[src/rtl/sram_fifo_pkg.sv]
// -----------------------------------------------------------------------------
// sram_fifo_pkg
//   Shared definitions for the SRAM-backed FIFO slice.
//   - con_rw_e    : read/write collision behaviour of the two-port SRAM model
//   - count_width : occupancy counter width for a given SRAM depth
//                   (SRAM words + one in-flight read + two skid entries)
// -----------------------------------------------------------------------------
package sram_fifo_pkg;

   typedef enum logic [1:0] {
      CON_RW_UNDEF       = 2'd0,
      CON_RW_WRITE_FIRST = 2'd1,
      CON_RW_READ_FIRST  = 2'd2
   } con_rw_e;

   function automatic int count_width(input int ndata);
      return $clog2(ndata + 3);
   endfunction

endpackage

[src/rtl/sram_fifo_if.sv]
// -----------------------------------------------------------------------------
// sram_fifo_if
//   Stream bundle around the FIFO: upstream (src) rdy/ack/data, downstream
//   (dst) rdy/ack/data and the occupancy count.
//   slave  : the FIFO side (accepts src, presents dst)
//   master : the environment side (drives src, consumes dst)
// -----------------------------------------------------------------------------
interface sram_fifo_if
   import sram_fifo_pkg::*;
#(
   parameter int BW    = 8,
   parameter int NDATA = 16
);
   localparam int CW = count_width(NDATA);

   logic          src_rdy;
   logic          src_ack;
   logic [BW-1:0] src_data;
   logic          dst_rdy;
   logic          dst_ack;
   logic [BW-1:0] dst_data;
   logic [CW-1:0] count;

   modport slave (
      input  src_rdy, src_data, dst_ack,
      output src_ack, dst_rdy, dst_data, count
   );

   modport master (
      output src_rdy, src_data, dst_ack,
      input  src_ack, dst_rdy, dst_data, count
   );

endinterface

[src/rtl/sram_fifo_skid2.sv]
// -----------------------------------------------------------------------------
// fifo_skid2
//   Two-entry output buffer for SRAM-backed stages. Captures read data the
//   cycle it returns from the SRAM and presents the oldest entry at o_head.
//   Ports: i_clk, i_rst (async, active-low); i_load/i_load_data capture;
//          i_pop removes the head; o_cnt entries held (0..2); o_head oldest.
//   The producer must never load into a full buffer unless it also pops.
// -----------------------------------------------------------------------------
module fifo_skid2 #(
   parameter int BW = 8
)
(
   input  logic          i_clk,
   input  logic          i_rst,
   input  logic          i_load,
   input  logic [BW-1:0] i_load_data,
   input  logic          i_pop,
   output logic [1:0]    o_cnt,
   output logic [BW-1:0] o_head
);
   logic [BW-1:0] entry_q [2];
   logic [BW-1:0] entry_d [2];
   logic [1:0]    cnt_q;
   logic [1:0]    cnt_d;
   logic [1:0]    slot;

   always_comb begin
      entry_d[0] = entry_q[0];
      entry_d[1] = entry_q[1];
      cnt_d      = cnt_q + {1'b0, i_load} - {1'b0, i_pop};
      // After an optional shift, the new word lands just behind the survivors.
      slot       = cnt_q - {1'b0, i_pop};
      if (i_pop) begin
         entry_d[0] = entry_q[1];
      end
      if (i_load) begin
         if (slot == 2'd0) begin
            entry_d[0] = i_load_data;
         end else begin
            entry_d[1] = i_load_data;
         end
      end
   end

   for (genvar gi = 0; gi < 2; gi++) begin : g_entry
      always_ff @(posedge i_clk or negedge i_rst) begin
         if (!i_rst) begin
            entry_q[gi] <= '0;
         end else begin
            entry_q[gi] <= entry_d[gi];
         end
      end
   end

   always_ff @(posedge i_clk or negedge i_rst) begin
      if (!i_rst) begin
         cnt_q <= 2'd0;
      end else begin
         cnt_q <= cnt_d;
      end
   end

   assign o_cnt  = cnt_q;
   assign o_head = entry_q[0];

   cnt_range_a: assert property (@(posedge i_clk) disable iff (!i_rst)
      cnt_q <= 2'd2);
   no_overflow_a: assert property (@(posedge i_clk) disable iff (!i_rst)
      !(i_load && !i_pop && (cnt_q == 2'd2)));

endmodule

[src/rtl/sram_fifo_sram.sv]
// -----------------------------------------------------------------------------
// SRAMTwoPort
//   Behavioural model of the two-port SRAM macro: one write port, one read
//   port, registered read data (1-cycle latency).
//   Ports: i_clk; i_we/i_waddr/i_wdata write port; i_re/i_raddr read request;
//          o_rdata valid the cycle after i_re.
//   CON_RW selects what a same-address read returns while that address is
//   being written; UNDEF returns X so any client relying on it shows up.
// -----------------------------------------------------------------------------
module SRAMTwoPort
   import sram_fifo_pkg::*;
#(
   parameter int      BW     = 8,
   parameter int      NDATA  = 16,
   parameter con_rw_e CON_RW = CON_RW_UNDEF
)
(
   input  logic                     i_clk,
   input  logic                     i_we,
   input  logic [$clog2(NDATA)-1:0] i_waddr,
   input  logic [BW-1:0]            i_wdata,
   input  logic                     i_re,
   input  logic [$clog2(NDATA)-1:0] i_raddr,
   output logic [BW-1:0]            o_rdata
);
   logic [BW-1:0] mem [NDATA];
   logic [BW-1:0] rdata_q;

   always_ff @(posedge i_clk) begin
      if (i_we) begin
         mem[i_waddr] <= i_wdata;
      end
      if (i_re) begin
         if (i_we && (i_waddr == i_raddr)) begin
            case (CON_RW)
               CON_RW_WRITE_FIRST: rdata_q <= i_wdata;
               CON_RW_READ_FIRST:  rdata_q <= mem[i_raddr];
               default:            rdata_q <= 'x;
            endcase
         end else begin
            rdata_q <= mem[i_raddr];
         end
      end
   end

   assign o_rdata = rdata_q;

endmodule

[src/rtl/sram_fifo.sv]
// -----------------------------------------------------------------------------
// sram_fifo
//   Synchronous FIFO using one two-port SRAM as storage plus a 2-entry output
//   skid that hides the SRAM's registered read latency. Capacity NDATA+2.
//   Ports: i_clk; i_rst (async, active-low);
//          bus (sram_fifo_if.slave): src rdy/ack/data in, dst rdy/ack/data
//          out, count = SRAM words + in-flight read + skid entries.
//   Reads are issued only when the skid is guaranteed room for the returning
//   word, and a read never targets the address being written, so the SRAM's
//   collision behaviour is never exercised.
// -----------------------------------------------------------------------------
module sram_fifo
   import sram_fifo_pkg::*;
#(
   parameter int BW    = 8,
   parameter int NDATA = 16
)
(
   input  logic        i_clk,
   input  logic        i_rst,
   sram_fifo_if.slave  bus
);
   localparam int CLOG2_NDATA = $clog2(NDATA);
   localparam int CW          = count_width(NDATA);

   logic [CLOG2_NDATA-1:0] waddr_q, waddr_d;
   logic [CLOG2_NDATA-1:0] raddr_q, raddr_d;
   logic [CW-1:0]          sram_cnt_q, sram_cnt_d;
   logic [CW-1:0]          count_q, count_d;
   logic                   inflight_q, inflight_d;

   logic                   src_ack;
   logic                   push;
   logic                   pop;
   logic                   issue;
   logic [2:0]             skid_occ;
   logic [1:0]             skid_cnt;
   logic [BW-1:0]          skid_head;
   logic [BW-1:0]          sram_rdata;

   always_comb begin
      // Full only looks at the SRAM; a same-cycle pop does not open a slot.
      src_ack    = (sram_cnt_q < CW'(NDATA));
      push       = bus.src_rdy && src_ack;
      pop        = (skid_cnt != 2'd0) && bus.dst_ack;
      // Skid entries still committed after this edge, counting the read in flight.
      skid_occ   = {1'b0, skid_cnt} + {2'b00, inflight_q} - {2'b00, pop};
      issue      = (sram_cnt_q != '0) && (skid_occ <= 3'd1);

      waddr_d    = push  ? waddr_q + CLOG2_NDATA'(1) : waddr_q;
      raddr_d    = issue ? raddr_q + CLOG2_NDATA'(1) : raddr_q;
      sram_cnt_d = sram_cnt_q + CW'(push) - CW'(issue);
      count_d    = count_q + CW'(push) - CW'(pop);
      inflight_d = issue;
   end

   always_ff @(posedge i_clk or negedge i_rst) begin
      if (!i_rst) begin
         waddr_q    <= '0;
         raddr_q    <= '0;
         sram_cnt_q <= '0;
         count_q    <= '0;
         inflight_q <= 1'b0;
      end else begin
         waddr_q    <= waddr_d;
         raddr_q    <= raddr_d;
         sram_cnt_q <= sram_cnt_d;
         count_q    <= count_d;
         inflight_q <= inflight_d;
      end
   end

   SRAMTwoPort #(
      .BW     (BW),
      .NDATA  (NDATA),
      .CON_RW (CON_RW_UNDEF)
   ) u_sram (
      .i_clk   (i_clk),
      .i_we    (push),
      .i_waddr (waddr_q),
      .i_wdata (bus.src_data),
      .i_re    (issue),
      .i_raddr (raddr_q),
      .o_rdata (sram_rdata)
   );

   fifo_skid2 #(
      .BW (BW)
   ) u_skid (
      .i_clk       (i_clk),
      .i_rst       (i_rst),
      .i_load      (inflight_q),
      .i_load_data (sram_rdata),
      .i_pop       (pop),
      .o_cnt       (skid_cnt),
      .o_head      (skid_head)
   );

   assign bus.src_ack  = src_ack;
   assign bus.dst_rdy  = (skid_cnt != 2'd0);
   assign bus.dst_data = skid_head;
   assign bus.count    = count_q;

   // An issued slot is always occupied and a written slot always free.
   addr_safe_a: assert property (@(posedge i_clk) disable iff (!i_rst)
      !(push && issue && (waddr_q == raddr_q)));

endmodule
[src/flat_wrapper.sv]
// flat-port wrapper written by rule: the top's interface ports become plain ports
module sram_fifo_flat import sram_fifo_pkg::*;
#(
   parameter int BW    = 8,
   parameter int NDATA = 16
)
  (i_clk, i_rst, bus_src_rdy, bus_src_data, bus_dst_ack, bus_src_ack, bus_dst_rdy, bus_dst_data, bus_count);
  sram_fifo_if #(.BW(BW), .NDATA(NDATA)) bus_i ();
  input  logic i_clk;
  input  logic i_rst;
  input wire logic [$bits(bus_i.src_rdy)-1:0] bus_src_rdy;
  input wire logic [$bits(bus_i.src_data)-1:0] bus_src_data;
  input wire logic [$bits(bus_i.dst_ack)-1:0] bus_dst_ack;
  output wire logic [$bits(bus_i.src_ack)-1:0] bus_src_ack;
  output wire logic [$bits(bus_i.dst_rdy)-1:0] bus_dst_rdy;
  output wire logic [$bits(bus_i.dst_data)-1:0] bus_dst_data;
  output wire logic [$bits(bus_i.count)-1:0] bus_count;
  assign bus_i.src_rdy = bus_src_rdy;
  assign bus_i.src_data = bus_src_data;
  assign bus_i.dst_ack = bus_dst_ack;
  assign bus_src_ack = bus_i.src_ack;
  assign bus_dst_rdy = bus_i.dst_rdy;
  assign bus_dst_data = bus_i.dst_data;
  assign bus_count = bus_i.count;
  sram_fifo #(.BW(BW), .NDATA(NDATA)) u_core (.i_clk(i_clk), .i_rst(i_rst), .bus(bus_i));
endmodule
[config.mk]
export PLATFORM = asap7
export DESIGN_NAME = sram_fifo_flat
export DESIGN_NICKNAME = d
export VERILOG_FILES = /design/src/rtl/sram_fifo_pkg.sv /design/src/rtl/sram_fifo_if.sv /design/src/rtl/sram_fifo_skid2.sv /design/src/rtl/sram_fifo_sram.sv /design/src/rtl/sram_fifo.sv /design/src/flat_wrapper.sv
export SDC_FILE = /design/constraint.sdc
export NUM_CORES = 1
export LEC_CHECK = 0
export BUFFER_PORTS_ARGS = -buffer_cell BUFx2_ASAP7_75t_R
export CAP_MARGIN = 30
export CORE_MARGIN = 1
export CORE_UTILIZATION = 40
export CORNER = TC
export CTS_CLUSTER_DIAMETER = 8
export CTS_CLUSTER_SIZE = 24
export DETAILED_ROUTE_END_ITERATION = 6
export MAX_ROUTING_LAYER = M5
export PLACE_DENSITY = 0.68
export SLEW_MARGIN = 20
export SYNTH_ARGS = -nofsm -noshare
export SYNTH_HDL_FRONTEND = slang
export SYNTH_HIERARCHICAL = 1
export SYNTH_MINIMUM_KEEP_SIZE = 0
export SYNTH_SLANG_ARGS = --single-unit
[constraint.sdc]
# times in ps, capacitances in fF
create_clock -name i_clk -period 450 [get_ports i_clk]
set_input_delay 45 -clock i_clk [delete_from_list [all_inputs] [get_ports i_clk]]
set_output_delay 45 -clock i_clk [all_outputs]
set_load 2 [all_outputs]
Yosys cells after proc, flatten, opt, wreduce, memory -nomap -nowiden --
Memory sizes are Yosys's and may differ from the RTL's. A register that Yosys moved wholly into a read port is not among the register bits. Index checks and enable logic that the tools add are counted.
Storage, ports and cells: bits in registers 37, bits in writable memories 128, output and inout port bits 15, memories 1
Memory list:
- u_core.u_sram.mem | words 16, width 8, rd ports 1, clocked after memory_dff 1, write ports 1, RTL line sram_fifo_sram.sv:26 | logic [BW-1:0] mem [NDATA];
Cells by class: add/sub/neg operators 11, magnitude comparators 2, muxes and demuxes 6, bitwise gates (word level) 1, reduce and logical (&&, ||, !) cells 7
Operators with widths (count):
- 8-bit two-way mux | 3
- 16-bit two-way mux | 1
- 5-bit by 1-bit adder with 5-bit output | 2
- 5-bit by 1-bit subtractor with 5-bit output | 2
- 4-bit by 1-bit adder with 4-bit output, second input constant | 2
- 5-bit less-than comparator, second input constant | 1
- 5-bit nonzero test | 1
- 2-bit by 1-bit subtractor with 2-bit output | 2
- 2-bit by 1-bit adder with 3-bit output | 1
- 3-bit by 1-bit less-or-equal comparator with 1-bit output, second input constant | 1
- 1-bit logical AND | 3
- 3-bit by 1-bit subtractor with 3-bit output | 1
- 2-bit by 1-bit adder with 2-bit output | 1
- 2-bit zero test | 1
- 1-bit two-way mux | 2
- 2-bit AND reduction | 1
- 2-bit nonzero test | 1
- 1-bit NOT | 1

Depth between registers and ports, before layout --
word-level depth 6, depth in mapped cells 11

Hierarchy --
The synthesis kept the hierarchy.
By module, submodules not included:
- SRAMTwoPort | times used 1, cells each 703, area each 90.381 µm², seq. area each 39.658 µm²
- sram_fifo | times used 1, cells each 100, area each 15.149 µm², seq. area each 7.203 µm²
- fifo_skid2 | times used 1, cells each 99, area each 14.274 µm², seq. area each 6.823 µm²

Worst setup path after synthesis --
Ideal clock, no wire load.
path type register to register, start point reg u_core.u_skid.cnt_q[1], in the netlist u_core/u_skid/o_cnt[1], end point reg u_core.count_q[4], in the netlist u_core/bus.count[4], library setup time 18.9 ps, arrival 333.8 ps, data required time 431.1 ps, setup slack 97.3 ps, cell stages (with the launch flop) 11, path buffers 1, cell sequence DFFASRHQNx1 > INVx1 > OA21x2 > BUFx3 > XNOR2x2 > OR2x2 > FAx1 > INVx1 > OR4x1 > AND2x2 > XNOR2x2
On the way: cells in the longest elaborated chain, start to end 3
Ends and longest elaborated chain:
- from (decl) | RTL line sram_fifo_skid2.sv:23 | logic [1:0] cnt_q;
- from (signal assigned) | RTL line sram_fifo_skid2.sv:59 | cnt_q <= cnt_d;
- 2-bit nonzero test | RTL line sram_fifo.sv:45 | pop = (skid_cnt != 2'd0) && bus.dst_ack;
- 1-bit logical AND | RTL line sram_fifo.sv:45
- named net u_core.pop | RTL line sram_fifo.sv:34 | logic pop;
- 5-bit by 1-bit subtractor with 5-bit output | RTL line sram_fifo.sv:53 | count_d = count_q + CW'(push) - CW'(pop);
- named net u_core.count_d[4] | RTL line sram_fifo.sv:29 | logic [CW-1:0] count_q, count_d;
- to (signal assigned) | RTL line sram_fifo.sv:68 | count_q <= count_d;
- to (decl) | RTL line sram_fifo.sv:29
The timed path passes the listed nets, and every way through them passes these cells. A chain may end at the register's enable or synchronous reset.

Worst setup path after layout --
start point reg u_core.u_skid.cnt_q[1], in the netlist u_core/u_skid/o_cnt[1], end point reg u_core.count_q[4], in the netlist u_core/bus.count[4]
On the way: cells in the longest elaborated chain, start to end 3
Ends and longest elaborated chain (RTL line):
- 2-bit nonzero test | sram_fifo.sv:45
- 1-bit logical AND | sram_fifo.sv:45
- 5-bit by 1-bit subtractor with 5-bit output | sram_fifo.sv:53
- named net u_core.count_d[4] | sram_fifo.sv:29
The timed path passes the listed nets, and every way through them passes these cells.

==> impl_metrics.yaml <==
run_status:
  status: "finished clean"
synthesis:
  synth.distinct_cells: 34
  synthCells: 902
  synth_top_area_share_pct: 33.1
  synth_compound_area_share_pct: 20.7
  synthArstFlopShare_pct: 21.4
  ys_ff_latch: 173
  synthesis.area_um2: 120
  ys_seq_area_share_pct: 44.8
  yosys_most_used_dff: "DFFHQNx1"
  synthAdderAreaFrac_pct: 0.341
  synthMostInstantiatedCell: "NAND2x1"
  synth_common_cells: "NAND2x1 (151), DFFHQNx1 (136), AO21x1 (104)"
  synth-simple-area-share_pct: 22.2
  synth_xor_area_share_pct: 2.73
  post-synth-top-area-cell: "DFFHQNx1"
  syn_area_per_cell_um2: 0.133
  ys_warn_count: 35
  synth_comb_area_leader: "simple AND/OR/NAND/NOR gates"
  synth_area_leaders: "DFFHQNx1 (33%), DFFASRHQNx1 (12%), NAND2x1 (11%), AO21x1 (7.6%), OA21x2 (7.0%)"
clocking:
  insertion_delay_ps: 85
  clk_pin_slew_ps: 17
  cts_tree: "built"
  ctsResizeCount: 0
  htree_levels: 4
  cts_root_buffer: "BUFx4"
  clock-sinks: 173
  cts_max_path_buffers: 2
  cts_made_buffers: 17
power:
  p_sw_w: 0.000760
  power_w: 0.00226
  power_frac_clock_pct: 19.0
  seqPwrFrac_pct: 40.0
  ir_worst_vdd_mv: 5.67
  powerDensity_mw_per_mm2: 17800
  power.leakage_nw: 105
  p_int_w: 0.00150
  p_comb_share_pct: 41.0
  p_sw_share_pct: 33.6
global_routing:
  first_global_vias: 6523
  grt_pass1_wl_mm: 3.34
  grt_max_degree: 47
  grt_overflow: 0
  track_usage_pct: 9.15
timing:
  fin_setup_tns_ps: 0
  rsz0062_at_grt: "false"
  fmaxAchievable_ghz: 2.65
  fin_crit_sh_pct: 84.0
  tightestPinTransition_ps: 167
  hold_violations: 0
  relSlewSlack_pct: 47.7
  drv_slew: 0
  fin_skew_ps: 5.42
  min_period_ps: 378
  setup_viol: 0
  whs_ps: 1.44
worst_setup_path:
  ff2ff_setup_slack_ps: 72
  cp-startpoint: "u_core/u_skid/o_cnt[1]"
  r2r_start: "u_core/u_skid/o_cnt[1]"
  r2r_cells: 9
  worstPathRequired_ps: 515
  arrival_ps: 443
  cp_max_fo: 15
  critPathCaptureType: "register"
  start_kind: "register"
  rr_endpoint: "u_core/bus.count[4]"
  endpoint: "u_core/bus.count[4]"
  critPathKind: "register to register"
placement:
  gp_congestion: 0.612
  place_hpwl_mm: 1.38
  numPortBuffers: 26
  dp_cells: 1025
cells_and_area:
  regArea_um2: 53.7
  synthToLayoutAreaGrowth_pct: 5.90
  n_antenna_cell: 0
  final_cells: 1058
  multi_input_area_um2: 55.1
  drive_above_1_share_pct: 27.1
  final_nets: 933
  nFillCells: 1402
floorplan:
  die_h_um: 19.3
  rows: 63
  start_util_pct: 40.8
  coreArea_um2: 294
  die_area_um2: 373
  num_io_pins: 27
  die_w_um: 19.3
detailed_routing:
  drc: 0
  drt_wl_total_mm: 2.09
  viasPerCell: 6.94
  drtIter0Drc: 202
  dr_total_vias: 7338
  drt.antenna.violating_nets: 0
  dr.pass1.iters: 4
  wl_per_cell_um: 1.98
job:
  drv_cap: 0
hold_path:
  worst_hold_path_type: "primary input to async pin"
==> state kept, by name, indices dropped and copies added (netlist names) <==
register	count
u_core/bus.count	5
u_core/u_skid/entry_q	8
u_core/sram_cnt_q	5
u_core/u_skid/o_head	8
u_core/u_skid/o_cnt	2
u_core/inflight_q	1
u_core/u_sram/mem	128
u_core/u_sram/o_rdata	8
u_core/waddr_q	4
u_core/raddr_q	4
==> power by group through the flow <==
stage                     combinational [W]  sequential [W]  clock (W)
after floorplan                    0.000891        0.000906          0
after global placement             0.000914        0.000920          0
after detailed placement           0.000921        0.000919          0
after CTS                          0.000924        0.000904   0.000433
after global routing               0.000970        0.000913   0.000445
final                              0.000926        0.000904   0.000429
==> metal layers <==
metal | share of wire, % | track usage, % | wire, µm
M7 | 0 | - | 0
M6 | 0 | - | 0
M5 | 1.3 | 1.40 | 28
M4 | 5.6 | 1.65 | 116
M3 | 47 | 13.4 | 987
M2 | 46 | 17.9 | 957
==> worst max-delay path, cell delays in order, from the launching register on <==
cell	delay [ps]
DFFASRHQNx1	76
INVx1	34
OA21x2	52
XNOR2x2	46
OR2x2	25
FAx1	20
INVx1	21
OR4x1	36
AND2x2	21
XNOR2x2	27
==> kinds of logic (layout without fill, tap and decap cells) <==
group           count (synthesis)  count (layout)
fa+ha+maj                       2               2
flops                         173             173
other cells                     2              37
simple gates                  294             294
buf+inv                       164             159
compound gates                247             247
xor+xnor                       20              20
==> cell usage in the layout (no fill, tap or decap), types with 2 or more instances in the layout <==
| master | n |
|---|---|
| XNOR2x2 | 15 |
| NAND2x2 | 2 |
| OR4x1 | 19 |
| OAI21x1 | 2 |
| OA211x2 | 46 |
| INVx3 | 3 |
| INVx2 | 5 |
| BUFx3 | 3 |
| INVx1 | 87 |
| AND3x1 | 5 |
| NOR2x1 | 75 |
| AO21x1 | 104 |
| BUFx10 | 18 |
| OR3x1 | 10 |
| AO33x2 | 10 |
| FAx1 | 2 |
| AND4x1 | 4 |
| OR2x2 | 3 |
| INVx4 | 6 |
| AND2x2 | 18 |
| BUFx8 | 3 |
| BUFx6f | 2 |
| TIEHIx1 | 37 |
| AO21x2 | 2 |
| XNOR2x1 | 4 |
| DFFHQNx1 | 136 |
| OA21x2 | 82 |
| NAND2x1 | 151 |
| BUFx24 | 2 |
| DFFASRHQNx1 | 37 |
| BUFx2 | 27 |
| AND5x1 | 5 |
==> worst min path at each step <==
stage / from / endpoint / depth (start not counted)
4_1_cts: i_rst / u_core/sram_cnt_q[2] / 2
6_report: i_rst / u_core/bus.count[4] / 2
3_3_place_gp: u_core/sram_cnt_q[3] / u_core/sram_cnt_q[3] / 1
2_1_floorplan: i_rst / u_core/bus.count[0] / 0
3_5_place_dp: u_core/sram_cnt_q[3] / u_core/sram_cnt_q[3] / 1
5_1_grt: i_rst / u_core/bus.count[4] / 2
==> through the flow <==
step	worst slack, ps	util (%)	cell area (µm²)
after floorplan	97.3	-	121
after global placement	80.1	41.1	121
after detailed placement	77.0	41.1	121
after CTS	71.7	43.2	127
after global routing	55.0	43.2	127
final	71.9	43.2	127
==> repair_timing <==
action / CTS / global route
setup endpoints to repair: 0 / 0
hold buffers: 1 / 0
hold endpoints to repair: 37 / 0
setup buffers: 0 / 0
==> area by class of cell <==
cell class	count	share of cell area [%]
Clock buffer	24	4.08
Clock inverter	8	0.598
Inverter	95	3.42
Multi-Input combinational cell	563	43.4
Sequential cell	173	42.3
Tap cell	126	2.90
Tie cell	37	1.28
Timing Repair Buffer	32	1.99
Power figures use the tool's default switching activity.
